$ cat config.mk
export PLATFORM = asap7
export DESIGN_NAME = spi_host_ctrl_flat
export DESIGN_NICKNAME = d
export VERILOG_FILES = /design/src/rtl/spi_host_ctrl_if.sv /design/src/rtl/spi_host_ctrl.sv /design/src/flat_wrapper.sv
export SDC_FILE = /design/constraint.sdc
export NUM_CORES = 1
export LEC_CHECK = 0
export BUFFER_PORTS_ARGS = -buffer_cell BUFx4_ASAP7_75t_R
export CAP_MARGIN = 20
export CORE_ASPECT_RATIO = 0.9
export CORE_MARGIN = 1
export CORE_UTILIZATION = 40
export CORNER = TC
export DETAILED_ROUTE_END_ITERATION = 10
export PLACE_DENSITY = 0.58
export REMOVE_ABC_BUFFERS = 1
export SLEW_MARGIN = 30
export SYNTH_ARGS = -nofsm -noshare
export SYNTH_HDL_FRONTEND = slang
export SYNTH_SLANG_ARGS = --single-unit
$ cat constraint.sdc
# times in ps, capacitances in fF
create_clock -name clk -period 465 [get_ports clk]
set_clock_uncertainty 15 [all_clocks]
set_input_delay 46.5 -clock clk [delete_from_list [all_inputs] [get_ports clk]]
set_output_delay 46.5 -clock clk [all_outputs]
set_load 1 [all_outputs]
$ cat src/rtl/spi_host_ctrl_if.sv
// Host-side bundle for spi_host_ctrl: frame request, tx word stream, rx word stream, status.
// Latency: none, wires only.
// Backpressure: tx words move on tx_valid & tx_ready; rx words are pulsed and cannot be stalled.
interface spi_host_ctrl_if #(
  parameter int DATA_W = 8,
  parameter int LEN_W  = 4
);
  logic              start;
  logic [LEN_W-1:0]  nbytes;
  logic [DATA_W-1:0] tx_data;
  logic              tx_valid;
  logic              tx_ready;
  logic [DATA_W-1:0] rx_data;
  logic              rx_valid;
  logic              busy;
  logic              done;

  // Harness core side: requests frames, supplies words, consumes results.
  modport master (
    output start, nbytes, tx_data, tx_valid,
    input  tx_ready, rx_data, rx_valid, busy, done
  );

  // Controller side.
  modport slave (
    input  start, nbytes, tx_data, tx_valid,
    output tx_ready, rx_data, rx_valid, busy, done
  );
endinterface

$ cat src/rtl/spi_host_ctrl.sv
// SPI mode-0 host: frames nbytes words, shifts MSB first on pico, samples poci on sclk rise.
// Latency: word accepted at T -> rx_valid in cycle T+1+2*DATA_W*DIV; done DIV cycles after last rx_valid.
// Backpressure: tx_ready only in LOAD; a missing tx_valid stalls with cs low and sclk low indefinitely.
module spi_host_ctrl #(
  parameter int DIV    = 2,
  parameter int DATA_W = 8,
  parameter int LEN_W  = 4
) (
  input  logic           clk,
  input  logic           rst_L,
  spi_host_ctrl_if.slave bus,
  output logic           sclk,
  output logic           cs,
  output logic           pico,
  input  logic           poci
);

  localparam int CNT_W = (DIV > 1) ? $clog2(DIV) : 1;
  localparam int BIT_W = (DATA_W > 1) ? $clog2(DATA_W) : 1;

  typedef enum logic [2:0] {
    S_IDLE,
    S_LOAD,
    S_LOW,
    S_HIGH,
    S_END
  } state_t;

  state_t            state_q, state_d;
  logic [CNT_W-1:0]  cnt_q, cnt_d;        // half-period / END hold timer
  logic [BIT_W-1:0]  bit_q, bit_d;        // bit index within the current word
  logic [LEN_W-1:0]  words_q, words_d;    // words still to transfer in this frame
  logic [DATA_W-1:0] tx_shift_q, tx_shift_d;
  logic [DATA_W-1:0] rx_shift_q, rx_shift_d;
  logic [DATA_W-1:0] rx_data_q, rx_data_d;
  logic              tx_ready_q, tx_ready_d;
  logic              rx_valid_q, rx_valid_d;
  logic              busy_q, busy_d;
  logic              done_q, done_d;
  logic              sclk_q, sclk_d;
  logic              cs_q, cs_d;
  logic              pico_q, pico_d;
  logic              div_end;

  assign div_end = (cnt_q == CNT_W'(DIV - 1));

  assign bus.tx_ready = tx_ready_q;
  assign bus.rx_data  = rx_data_q;
  assign bus.rx_valid = rx_valid_q;
  assign bus.busy     = busy_q;
  assign bus.done     = done_q;
  assign sclk         = sclk_q;
  assign cs           = cs_q;
  assign pico         = pico_q;

  // Next-state and registered-output logic for the frame sequencer.
  always_comb begin
    state_d    = state_q;
    cnt_d      = cnt_q;
    bit_d      = bit_q;
    words_d    = words_q;
    tx_shift_d = tx_shift_q;
    rx_shift_d = rx_shift_q;
    rx_data_d  = rx_data_q;
    tx_ready_d = tx_ready_q;
    rx_valid_d = 1'b0;
    busy_d     = busy_q;
    done_d     = 1'b0;
    sclk_d     = sclk_q;
    cs_d       = cs_q;
    pico_d     = pico_q;

    case (state_q)
      S_IDLE: begin
        // busy drops here, which is the cycle after the done pulse.
        busy_d     = 1'b0;
        cs_d       = 1'b1;
        sclk_d     = 1'b0;
        tx_ready_d = 1'b0;
        if (bus.start && (bus.nbytes != '0)) begin
          words_d    = bus.nbytes;
          busy_d     = 1'b1;
          cs_d       = 1'b0;
          tx_ready_d = 1'b1;
          state_d    = S_LOAD;
        end
      end

      S_LOAD: begin
        sclk_d     = 1'b0;
        tx_ready_d = 1'b1;
        if (bus.tx_valid && tx_ready_q) begin
          tx_shift_d = bus.tx_data;
          pico_d     = bus.tx_data[DATA_W-1];
          bit_d      = '0;
          cnt_d      = '0;
          tx_ready_d = 1'b0;
          state_d    = S_LOW;
        end
      end

      S_LOW: begin
        if (div_end) begin
          // poci is captured on the same edge that raises sclk.
          sclk_d     = 1'b1;
          rx_shift_d = {rx_shift_q[DATA_W-2:0], poci};
          cnt_d      = '0;
          state_d    = S_HIGH;
        end else begin
          cnt_d = cnt_q + CNT_W'(1);
        end
      end

      S_HIGH: begin
        if (div_end) begin
          sclk_d = 1'b0;
          cnt_d  = '0;
          if (bit_q == BIT_W'(DATA_W - 1)) begin
            rx_data_d  = rx_shift_q;
            rx_valid_d = 1'b1;
            words_d    = words_q - LEN_W'(1);
            if (words_q == LEN_W'(1)) begin
              state_d = S_END;
            end else begin
              // Ready rises together with rx_valid so a held tx_valid streams back to back.
              tx_ready_d = 1'b1;
              state_d    = S_LOAD;
            end
          end else begin
            bit_d      = bit_q + BIT_W'(1);
            tx_shift_d = {tx_shift_q[DATA_W-2:0], 1'b0};
            pico_d     = tx_shift_q[DATA_W-2];
            state_d    = S_LOW;
          end
        end else begin
          cnt_d = cnt_q + CNT_W'(1);
        end
      end

      S_END: begin
        sclk_d = 1'b0;
        if (div_end) begin
          cs_d    = 1'b1;
          done_d  = 1'b1;
          cnt_d   = '0;
          state_d = S_IDLE;
        end else begin
          cnt_d = cnt_q + CNT_W'(1);
        end
      end

      default: begin
        state_d = S_IDLE;
      end
    endcase
  end

  // State and output registers; reset aborts any frame without rx_valid or done.
  always_ff @(posedge clk or negedge rst_L) begin
    if (!rst_L) begin
      state_q    <= S_IDLE;
      cnt_q      <= '0;
      bit_q      <= '0;
      words_q    <= '0;
      tx_shift_q <= '0;
      rx_shift_q <= '0;
      rx_data_q  <= '0;
      tx_ready_q <= 1'b0;
      rx_valid_q <= 1'b0;
      busy_q     <= 1'b0;
      done_q     <= 1'b0;
      sclk_q     <= 1'b0;
      cs_q       <= 1'b1;
      pico_q     <= 1'b0;
    end else begin
      state_q    <= state_d;
      cnt_q      <= cnt_d;
      bit_q      <= bit_d;
      words_q    <= words_d;
      tx_shift_q <= tx_shift_d;
      rx_shift_q <= rx_shift_d;
      rx_data_q  <= rx_data_d;
      tx_ready_q <= tx_ready_d;
      rx_valid_q <= rx_valid_d;
      busy_q     <= busy_d;
      done_q     <= done_d;
      sclk_q     <= sclk_d;
      cs_q       <= cs_d;
      pico_q     <= pico_d;
    end
  end

endmodule

$ cat src/flat_wrapper.sv
// flat-port wrapper written by rule: the top's interface ports become plain ports
module spi_host_ctrl_flat 
#(
  parameter int DIV    = 2,
  parameter int DATA_W = 8,
  parameter int LEN_W  = 4
)
  (clk, rst_L, sclk, cs, pico, poci, bus_start, bus_nbytes, bus_tx_data, bus_tx_valid, bus_tx_ready, bus_rx_data, bus_rx_valid, bus_busy, bus_done);
  spi_host_ctrl_if #(.DATA_W(DATA_W), .LEN_W(LEN_W)) bus_i ();
  input  logic clk;
  input  logic rst_L;
  output logic sclk;
  output logic cs;
  output logic pico;
  input  logic poci;
  input wire logic [$bits(bus_i.start)-1:0] bus_start;
  input wire logic [$bits(bus_i.nbytes)-1:0] bus_nbytes;
  input wire logic [$bits(bus_i.tx_data)-1:0] bus_tx_data;
  input wire logic [$bits(bus_i.tx_valid)-1:0] bus_tx_valid;
  output wire logic [$bits(bus_i.tx_ready)-1:0] bus_tx_ready;
  output wire logic [$bits(bus_i.rx_data)-1:0] bus_rx_data;
  output wire logic [$bits(bus_i.rx_valid)-1:0] bus_rx_valid;
  output wire logic [$bits(bus_i.busy)-1:0] bus_busy;
  output wire logic [$bits(bus_i.done)-1:0] bus_done;
  assign bus_i.start = bus_start;
  assign bus_i.nbytes = bus_nbytes;
  assign bus_i.tx_data = bus_tx_data;
  assign bus_i.tx_valid = bus_tx_valid;
  assign bus_tx_ready = bus_i.tx_ready;
  assign bus_rx_data = bus_i.rx_data;
  assign bus_rx_valid = bus_i.rx_valid;
  assign bus_busy = bus_i.busy;
  assign bus_done = bus_i.done;
  spi_host_ctrl #(.DIV(DIV), .DATA_W(DATA_W), .LEN_W(LEN_W)) u_core (.clk(clk), .rst_L(rst_L), .bus(bus_i), .sclk(sclk), .cs(cs), .pico(pico), .poci(poci));
endmodule
* After elaboration in Yosys (flattened, before gate mapping)
Index checks and enable logic that the tools add are counted.
Cells by class: multiplexer cells 43, add/subtract/negate cells 3, equality and inequality tests 14, reduce and logical (&&, ||, !) cells 21
Operators by type and width (count):
- 3-bit two-way mux | 10
- 7-bit two-way mux | 3
- 1-bit two-way mux | 18
- 3-bit one-hot mux with 5 select lines | 1
- 7-bit one-hot mux with 2 select lines | 1
- 4-bit two-way mux | 3
- 2-bit by 1-bit inequality test with 1-bit output, second input constant | 6
- 4-bit AND reduction | 3
- 4-bit one-hot mux with 2 select lines | 1
- 2-bit nonzero test | 4
- 3-bit by 2-bit equality test with 1-bit output, second input constant | 2
- 3-bit equality test, second input constant | 2
- 1-bit one-hot mux with 2 select lines | 3
- 1-bit one-hot mux with 3 select lines | 2
- 3-bit one-hot mux with 2 select lines | 1
- 2-bit AND reduction | 3
- 3-bit AND reduction | 2
- 3-bit nonzero test | 2
- 3-bit OR reduction | 2
- 5-bit AND reduction | 1
- 4-bit by 1-bit equality test with 1-bit output, second input constant | 1
- 2-bit inequality test, second input constant | 2
- 4-bit nonzero test | 1
- 4-bit by 1-bit subtractor with 4-bit output, second input constant | 1
- 5 further kinds | 6
Word-level totals: register bits after elaboration 41, input port bits 17, word-level logic and storage cells 95, output and inout port bits 15

* Depth between registers and ports, before layout
Gate-level depths: netlist of run 1.
word-level depth 5, depth in mapped cells 7, gate-level depth less buffers 5

* Worst setup path after synthesis of run 1
No wires, ideal clock.
kind reg2reg, from reg u_core.bit_q[0], to reg u_core.rx_data_q[1] (netlist: u_core.bus.rx_data[1]), arrival 246.0 ps, path buffers 1, library setup time 18.8 ps, stages on the path, launching flop included 6, slack 185.2 ps, clock period less this slack 279.8 ps, cells stage by stage DFFASRHQNx1 > OR3x1 > OR4x2 > NOR2x2 > BUFx12f > OA21x2
On the way: word-level cells in the longest chain between the ends 2
RTL lines:
- start: declaration | RTL line spi_host_ctrl.sv:31 | logic [BIT_W-1:0] bit_q, bit_d;
- start signal: assignment | RTL line spi_host_ctrl.sv:178 | bit_q <= bit_d;
- 3-bit equality test | RTL line spi_host_ctrl.sv:118 | if (bit_q == BIT_W'(DATA_W - 1)) begin
- 3-bit AND reduction (no line)
- end signal: assignment | RTL line spi_host_ctrl.sv:182 | rx_data_q <= rx_data_d;
- end: declaration | RTL line spi_host_ctrl.sv:35 | logic [DATA_W-1:0] rx_data_q, rx_data_d;
Every way passes these cells. A chain may end at the register's enable or synchronous reset.

* Final worst setup path of run 1
from reg u_core.bit_q[0], to reg u_core.bit_q[1]
On the way: word-level cells in the longest chain between the ends 4, elaborated cells between the ends (all ways) 7, those cells by class add/sub (1); eq/ne (2); mux (3); reduce/logical (1)
RTL lines:
- 3-bit by 1-bit adder with 3-bit output | RTL line spi_host_ctrl.sv:130 | bit_d = bit_q + BIT_W'(1);
- 3-bit two-way mux | RTL line spi_host_ctrl.sv:118
- 3-bit two-way mux | RTL line spi_host_ctrl.sv:115 | if (div_end) begin
- 3-bit one-hot mux with 2 select lines | RTL line spi_host_ctrl.sv:73 | case (state_q)
Several ways; a longest one is shown, not always the timed one. The select of a mux whose other input is x is not followed.

==> flow_summary.yaml, run 1 <==
routing:
  dr_total_vias: 2115
  dr.pass1.iters: 2
  drtIter0Drc: 34
  wl_um: 515
  viasPerCell: 5.97
  final_antenna_net_count: 0
  drc_errors: 0
  wl_per_cell_um: 1.45
critical_path:
  cp_max_fo: 14
  end_kind: "flip-flop"
  worstPathRequired_ps: 485
  crit_type: "flip-flop to flip-flop"
  r2r_cells: 6
  arrival_ps: 346
  crit_path_start_kind: "flip-flop"
yosys:
  yosysSeqAreaShare_pct: 48.7
  synth-seq-cells: 41
  yosysWarnings: 1
  synth_comb_area_leader: "compound AO/OA/AOI/OAI gates"
  async_reset_ff_share_pct: 100
  synth_fa_ha_area_share_pct: 0
  synth_area_um2: 31.9
  yosys.area_share.simple_pct: 19.9
  synth_compound_area_share_pct: 22.9
  synthFlopType: "DFFASRHQNx1"
  synth_area_leaders: "DFFASRHQNx1, OA21x2, NAND2x1"
  yosys.area.top_type_share_pct: 48.7
  synth.distinct_cells: 31
  syn-instance-count: 217
  postSynthAreaPerCell_um2: 0.147
  synthXorXnorAreaFrac_pct: 1.01
  synth_top_area_cell: "DFFASRHQNx1"
power_and_ir_drop:
  p_leak_nw: 26.5
  powerDensity_nw_per_um2: 13700
  ir_drop_v: 0.00306
clocking:
  insertion_delay_ps: 53
  clock_sinks: 41
  clockRootBuffer: "BUFx2"
  cts_tree: "built"
  clkTransAtPathRegs_ps: 37
  numCtsBuffers: 5
  htree_num_levels: 2
  clock_path_buffers: 2
finish:
  final_cell_mix: "DFFASRHQNx1, TIEHIx1, BUFx4"
  syn_to_final_growth_pct: 21.8
  layout.cells.non_filler: 354
  layout-drive-gt1-share_pct: 33.2
  fin_util_pct: 49.7
  n_fill_cell: 400
  nets: 308
  n_antenna_cell: 0
  stdcell_area_um2: 38.9
placed_design:
  place.port_buffers: 31
  place_area_um2: 37.9
  dp.cells: 342
  dp_hpwl_um: 364
  gp_congestion: 0.503
status:
  outcome: "finished clean"
timing:
  fin_crit_sh_pct: 70.2
  maxSlewHeadroom_pct: 50.7
  rsz0062_at_grt: "no"
  drv_slew: 0
  finalHoldViolCount: 0
  fin_crit_ps: 326
  worst_pin_slew_ps: 158
  max_freq_ghz: 3.06
  finalHoldWorstSlack_ps: 3.89
  finalSetupViolations: 0
  setup_tns_ps: 0
grt:
  grt_max_degree: 42
  grt_pass1_vias: 1952
  grt_pass1_wl_um: 889
  gr-total-overflow: 0
  grt.total_usage_pct: 5.60
floorplan:
  core_um2: 78.2
  die_area_um2: 120
  rows: 31
  ios: 32
  die_h_um: 10.5
  die_x_um: 11.4
  start_util_pct: 40.8
hold_path:
  hold_path.class: "input port to asynchronous set/reset pin"
job:
  maxCapViolations: 0
-- cell type report --
| class | count | area (um2) | share of cell area [%] |
|---|---|---|---|
| Multi-Input combinational cell | 136 | 14.0 | 35.9 |
| Tap cell | 62 | 1.81 | 4.65 |
| Timing Repair Buffer | 40 | 3.89 | 10.0 |
| Tie cell | 41 | 1.79 | 4.62 |
| Inverter | 26 | 1.17 | 3.00 |
| Sequential cell | 41 | 15.5 | 40.0 |
| Clock inverter | 1 | 0.0729 | 0.188 |
| Clock buffer | 7 | 0.612 | 1.58 |
-- report_power, final --
part | internal [W] | switching, W
combinational | 0.000139 | 0.000131
sequential | 0.000171 | 0.0000375
clock | 0.0000211 | 0.0000332
total | 0.000331 | 0.000202
-- per-stage QoR --
step           worst slack [ps]  power (W)
2_1_floorplan               115   0.000418
3_3_place_gp                145   0.000483
3_5_place_dp                140   0.000484
4_1_cts                     138   0.000538
5_1_grt                     129   0.000557
6_report                    139   0.000533
-- state kept, by name, indices dropped and copies added (netlist names), 3 cells and up --
| signal | count |
|---|---|
| u_core.tx_shift_q | 7 |
| u_core.bus.rx_data | 8 |
| u_core.rx_shift_q | 8 |
| u_core.bit_q | 3 |
| u_core.state_q | 3 |
| u_core.words_q | 4 |
-- layer usage --
layer | wire length (um) | vias to the layer above | GRT usage [%]
M1 | - | 832 | -
M3 | 240 | 83 | 10.5
M6 | 0 | 0 | 0
M7 | 0 | - | 0
M2 | 224 | 1176 | 13.5
M5 | 19 | 0 | 1.71
M4 | 31 | 24 | 1.67
-- cells by family (layout without fill, tap and decap cells) --
| kind of cell | after synthesis | after routing |
|---|---|---|
| flops | 41 | 41 |
| compound gates | 67 | 67 |
| simple gates | 67 | 67 |
| buf+inv | 39 | 74 |
| other cells | 1 | 41 |
| xor+xnor | 2 | 2 |
-- synthesized netlist by cell type, drive strengths merged, types with 3 or more instances --
cell	instances
AND2	9
AND3	9
AND4	3
AO21	12
AOI21	14
BUF	13
DFFASRHQN	41
INV	26
NAND2	26
NOR2	4
OA21	28
OA211	3
OAI21	3
OR3	7
OR4	7
-- final timing paths --
kind | startpoint | slack, ps | endpoint
max | u_core.bit_q[0] | 139 | u_core.bit_q[1]
min | rst_L | 4 | u_core.bus.rx_data[4]
max reg2reg | u_core.bit_q[0] | 139 | u_core.bit_q[1]
min reg2reg | u_core.bus.busy | 41 | u_core.bus.busy
max in group asynchronous | rst_L | 373 | u_core.cs
min in group clk | bus_start | 10 | u_core.bus.busy
-- repair_timing --
action,in CTS,in global routing
hold buffers,3,1
gates resized for setup,0,0
setup buffers,0,0
hold endpoints to repair,42,1
-- worst max-delay path, stage by stage, from the launching register on --
cell	delay (ps)
DFFASRHQNx1	82
INVx1	29
AND3x1	30
AO221x1	77
BUFx3	45
AOI21x1	13
OAI21x1	16
No activity file was read; power rests on OpenSTA's default activity.
==> inputs of run 2 (changes only) <==
PLACE_DENSITY = 0.61   (was 0.58)
clock period = 285 ps   (was 465 ps; I/O delays follow)
==> run 2 against run 1 <==
Effect of this change:
- clock power grew 56%
- via count rose by 6.7%
- die area unchanged
- non-clock buffer count grew 25
- critical path type unchanged
==> flow_summary.yaml, run 2 (synthesis gave the netlist of run 1 again) <==
status:
  outcome: "finished clean"
clocking:
  htree_num_levels: 2
  clock_sinks: 41
  clkTransAtPathRegs_ps: 40
  insertion_delay_ps: 56
  numCtsBuffers: 5
  clock_path_buffers: 2
  cts_tree: "built"
  clockRootBuffer: "BUFx2"
finish:
  layout.cells.non_filler: 379
  n_fill_cell: 437
  layout-drive-gt1-share_pct: 38.5
  nets: 333
  syn_to_final_growth_pct: 28.5
  fin_util_pct: 52.4
  final_cell_mix: "DFFASRHQNx1, TIEHIx1, BUFx4"
  n_antenna_cell: 0
  stdcell_area_um2: 41.0
power_and_ir_drop:
  p_leak_nw: 29.6
  pwr-share-clk_pct: 9.4
  pwr-share-seq_pct: 37.3
  swShare_pct: 38.4
  combPwrFrac_pct: 53.3
  internal_power_w: 0.000553
  finalPower_w: 0.000899
  ir_drop_v: 0.00466
  power_switching_w: 0.000345
  powerDensity_nw_per_um2: 21900
routing:
  drc_errors: 0
  wl_um: 538
  final_antenna_net_count: 0
  wl_per_cell_um: 1.42
  drtIter0Drc: 74
  dr.pass1.iters: 2
  dr_total_vias: 2257
  viasPerCell: 5.96
critical_path:
  cp_top_family: "flip-flops"
  crit_type: "flip-flop to flip-flop"
  cp_max_fo: 11
  end_kind: "flip-flop"
  worstPathRequired_ps: 310
  crit_path_start_kind: "flip-flop"
  cp_slowest_cell: "DFFASRHQNx1"
  path_cells: "INVx2 -> OR3x1 -> AO221x1 -> BUFx4f -> NAND2x1 -> OA21x2"
  cp_num_buf_inv: 2
  slowest_delay_ps: 80
  arrival_ps: 304
placed_design:
  place_area_um2: 38.8
  dp_slack_ps: 4.63
  gp_congestion: 0.499
  dp.cells: 352
  dp_hpwl_um: 391
  place.port_buffers: 31
timing:
  drv_slew: 0
  max_freq_ghz: 3.59
  maxSlewHeadroom_pct: 43.9
  finalSetupViolations: 0
  finalHoldViolCount: 0
  fin_crit_sh_pct: 97.6
  worst_pin_slew_ps: 179
  rsz0062_at_grt: "no"
  layout_setup_ws_ps: 6.73
  fin_crit_ps: 278
floorplan:
  rows: 31
  die_area_um2: 120
  die_h_um: 10.5
  die_x_um: 11.4
  core_um2: 78.2
  start_util_pct: 40.8
  ios: 32
grt:
  grt.total_usage_pct: 5.87
  gr-total-overflow: 0
  grt_pass1_wl_um: 943
  grt_max_degree: 42
  grt_pass1_vias: 2142
hold_path:
  hold_path.class: "input port to flip-flop"
job:
  maxCapViolations: 0
run 2: cell count changes in the layout (fill, tap and decap cells not counted), sizes merged:
| cell | delta |
|---|---|
| INV | +2 |
| BUF | +23 |
run 2: worst paths after layout:
check | from | to | slack, ps | depth (start not counted)
min reg2reg | u_core.bus.busy | u_core.bus.busy | 39 | 1
min in group asynchronous | rst_L | u_core.bus.rx_data[3] | 21 | 3
max in group asynchronous | rst_L | u_core.cs | 150 | 3
max | u_core.state_q[1] | u_core.tx_shift_q[4] | 7 | 6
min | bus_nbytes[0] | u_core.words_q[0] | 2 | 3
max reg2reg | u_core.state_q[1] | u_core.tx_shift_q[4] | 7 | 6
run 2: repair_timing:
item | in CTS | in global routing
hold buffers | 17 | 1
hold endpoints to repair | 53 | 1
pin swaps | 1 | 0
endpoints found under the setup margin | 7 | 3
setup buffers | 1 | 0
cloned | 0 | 0
resized for setup | 0 | 2
run 2: layer usage:
| metal | track usage [%] | vias to the layer above | wire length, um |
|---|---|---|---|
| M3 | 11.4 | 80 | 249 |
| M2 | 13.8 | 1273 | 238 |
| M4 | 1.67 | 22 | 30 |
| M1 | - | 882 | - |
| M5 | 1.88 | 0 | 20 |
| M7 | 0 | - | 0 |
| M6 | 0 | 0 | 0 |
run 2: area by class of cell:
cell class / instances / area [um2] / share of cell area, %
timing repair buffer: 65 / 6.08 / 14.8
inverter: 26 / 1.17 / 2.85
tap: 62 / 1.81 / 4.41
tie: 41 / 1.79 / 4.38
sequential: 41 / 15.5 / 37.9
clock inverter: 3 / 0.262 / 0.640
clock buffer: 5 / 0.365 / 0.889
multi-input combinational: 136 / 14.0 / 34.1
run 2: worst register-to-register path, delay by kind of cell, from the launching register on:
kind            cells  stage delay (ps)
flops               1               80
simple gates        2               54
compound gates      2               63
buf+inv             2               52
run 2: stage by stage:
| step | setup TNS (ps) | hold slack (ps) |
|---|---|---|
| 2_1_floorplan | -597 | -13.2 |
| 3_3_place_gp | 0 | 37.7 |
| 3_5_place_dp | 0 | 37.3 |
| 4_1_cts | 0 | 0.0662 |
| 5_1_grt | 0 | 0.801 |
| 6_report | 0 | 2.14 |
run 2: power by group through the flow:
stage / clock, W / combinational [W] / sequential [W]
4_1_cts: 0.0000876 / 0.000479 / 0.000336
6_report: 0.0000846 / 0.000479 / 0.000335
5_1_grt: 0.0000919 / 0.000505 / 0.000342
3_3_place_gp: 0 / 0.000472 / 0.000342
3_5_place_dp: 0 / 0.000473 / 0.000342
2_1_floorplan: 0 / 0.000324 / 0.000358
==> inputs of run 3 (changes only) <==
CELL_PAD_IN_SITES_DETAIL_PLACEMENT = 1   (was unset)
CELL_PAD_IN_SITES_GLOBAL_PLACEMENT = 1   (was unset)
PLACE_DENSITY = 0.69   (was 0.61)
clock period = 346 ps   (was 285 ps; I/O delays follow)
==> run 3 against run 2 <==
Effect of this change:
- register-to-register slack improved by 34 ps
- wire length increased by 5.8%
- sequential share of layout area increased by 1.5 points
- die area unchanged
==> flow_summary.yaml, run 3 (synthesis gave the netlist of run 1 again) <==
routing:
  dr.pass1.iters: 3
  drc_errors: 0
  dr_total_vias: 2149
  drtIter0Drc: 28
  final_antenna_net_count: 0
  wl_per_cell_um: 1.58
  wl_um: 569
  viasPerCell: 5.95
placed_design:
  dp_hpwl_um: 399
  place.port_buffers: 31
  gp_congestion: 0.518
  dp.cells: 343
clocking:
  cts_setup_buffers: 0
  clock_sinks: 41
  insertion_delay_ps: 55
  numCtsBuffers: 5
  htree_num_levels: 2
  cts_tree: "built"
  clockRootBuffer: "BUFx2"
  clkTransAtPathRegs_ps: 39
  clock_path_buffers: 2
floorplan:
  die_h_um: 10.5
  ios: 32
  die_area_um2: 120
  start_util_pct: 40.8
  die_x_um: 11.4
  rows: 31
  core_um2: 78.2
status:
  outcome: "finished clean"
finish:
  fin_util_pct: 50.5
  layout-drive-gt1-share_pct: 34.8
  n_fill_cell: 551
  nets: 315
  layout.cells.non_filler: 361
  n_antenna_cell: 0
  syn_to_final_growth_pct: 23.7
  final_cell_mix: "DFFASRHQNx1, TIEHIx1, BUFx4"
critical_path:
  crit_type: "flip-flop to flip-flop"
  worstPathRequired_ps: 369
  cp_max_fo: 8
  crit_start: "u_core.state_q[1]"
  end_kind: "flip-flop"
  r2r_start: "u_core.state_q[1]"
  arrival_ps: 328
  crit_path_start_kind: "flip-flop"
timing:
  fin_crit_ps: 305
  finalSetupViolations: 0
  worst_pin_slew_ps: 178
  maxSlewHeadroom_pct: 44.3
  max_freq_ghz: 3.28
  drv_slew: 0
  finalHoldViolCount: 0
  rsz0062_at_grt: "no"
  fin_crit_sh_pct: 88.2
grt:
  grtUsagem3_pct: 11.9
  grt_max_degree: 41
  gr-total-overflow: 0
  m2_usage_pct: 13.6
  grt-busiest-layer: "M2"
  use_m4_pct: 1.97
  grt.total_usage_pct: 6.05
  grt_pass1_wl_um: 951
  grt_pass1_vias: 2153
power_and_ir_drop:
  p_leak_nw: 27.2
  powerDensity_nw_per_um2: 18400
  ir_drop_v: 0.00369
job:
  maxCapViolations: 0
hold_path:
  hold_path.class: "input port to flip-flop"
  hp-start: "bus_tx_data[0]"
==> run 3: cell count changes in the layout (fill, tap and decap cells not counted), sizes merged <==
cell | before | now
BUF | 70 | 53
INV | 29 | 28
==> run 3: layout make-up <==
class | instances | area, um2 | share of cell area, %
clock buffer | 6 | 0.539 | 1.37
multi-input combinational | 136 | 14.0 | 35.4
sequential | 41 | 15.5 | 39.4
clock inverter | 2 | 0.160 | 0.407
tie | 41 | 1.79 | 4.55
timing repair buffer | 47 | 4.48 | 11.3
inverter | 26 | 1.17 | 2.96
tap | 62 | 1.81 | 4.58
==> run 3: timing repair <==
action	4_1_cts	5_1_grt
hold endpoints to repair	46	1
hold buffers	9	1
gates resized for setup	0	0
==> run 3: final timing paths <==
kind / end / slack (ps) / cells after the start
worst max-delay path: u_core.words_q[3] / 41 / 6
worst min-delay path: u_core.tx_shift_q[0] / 3 / 4
worst max register to register: u_core.words_q[3] / 41 / 6
worst min register to register: u_core.bus.busy / 40 / 1
max in group asynchronous: u_core.bus.rx_data[1] / 215 / 5
min in group asynchronous: u_core.cs / 18 / 5
==> run 3: power breakdown <==
part           switching [W]  leakage, nW  internal, W
sequential         0.0000520         7.32     0.000230
clock              0.0000484        0.759    0.0000270
combinational       0.000178         19.1     0.000191
==> run 3: critical path, cell delays in order, from the launching register on <==
cell and delay (ps):
DFFASRHQNx1 88, BUFx3 38, AND3x1 30, NAND3x2 29
OAI21x1 26, OA211x2 47, AOI21x1 13
==> run 3: metrics by stage <==
step           power, W  setup TNS, ps  setup slack [ps]  instance area, um2  hold WS [ps]
2_1_floorplan  0.000562          -4.23             -4.23                32.5         -7.07
3_3_place_gp   0.000654              0              51.9                38.0          43.1
3_5_place_dp   0.000657              0              41.8                38.0          42.4
4_1_cts        0.000732              0              40.6                39.4         0.660
5_1_grt        0.000757              0              31.5                39.5         0.609
6_report       0.000727              0              40.9                39.5          2.97
==> run 3: per-layer routing <==
metal	part of all wire [%]	vias up	wire length [um]
M7	0	-	0
M6	0	0	0
M5	3.9	0	22
M4	6.0	24	34
M3	47	79	265
M2	43	1200	246
M1	-	846	-
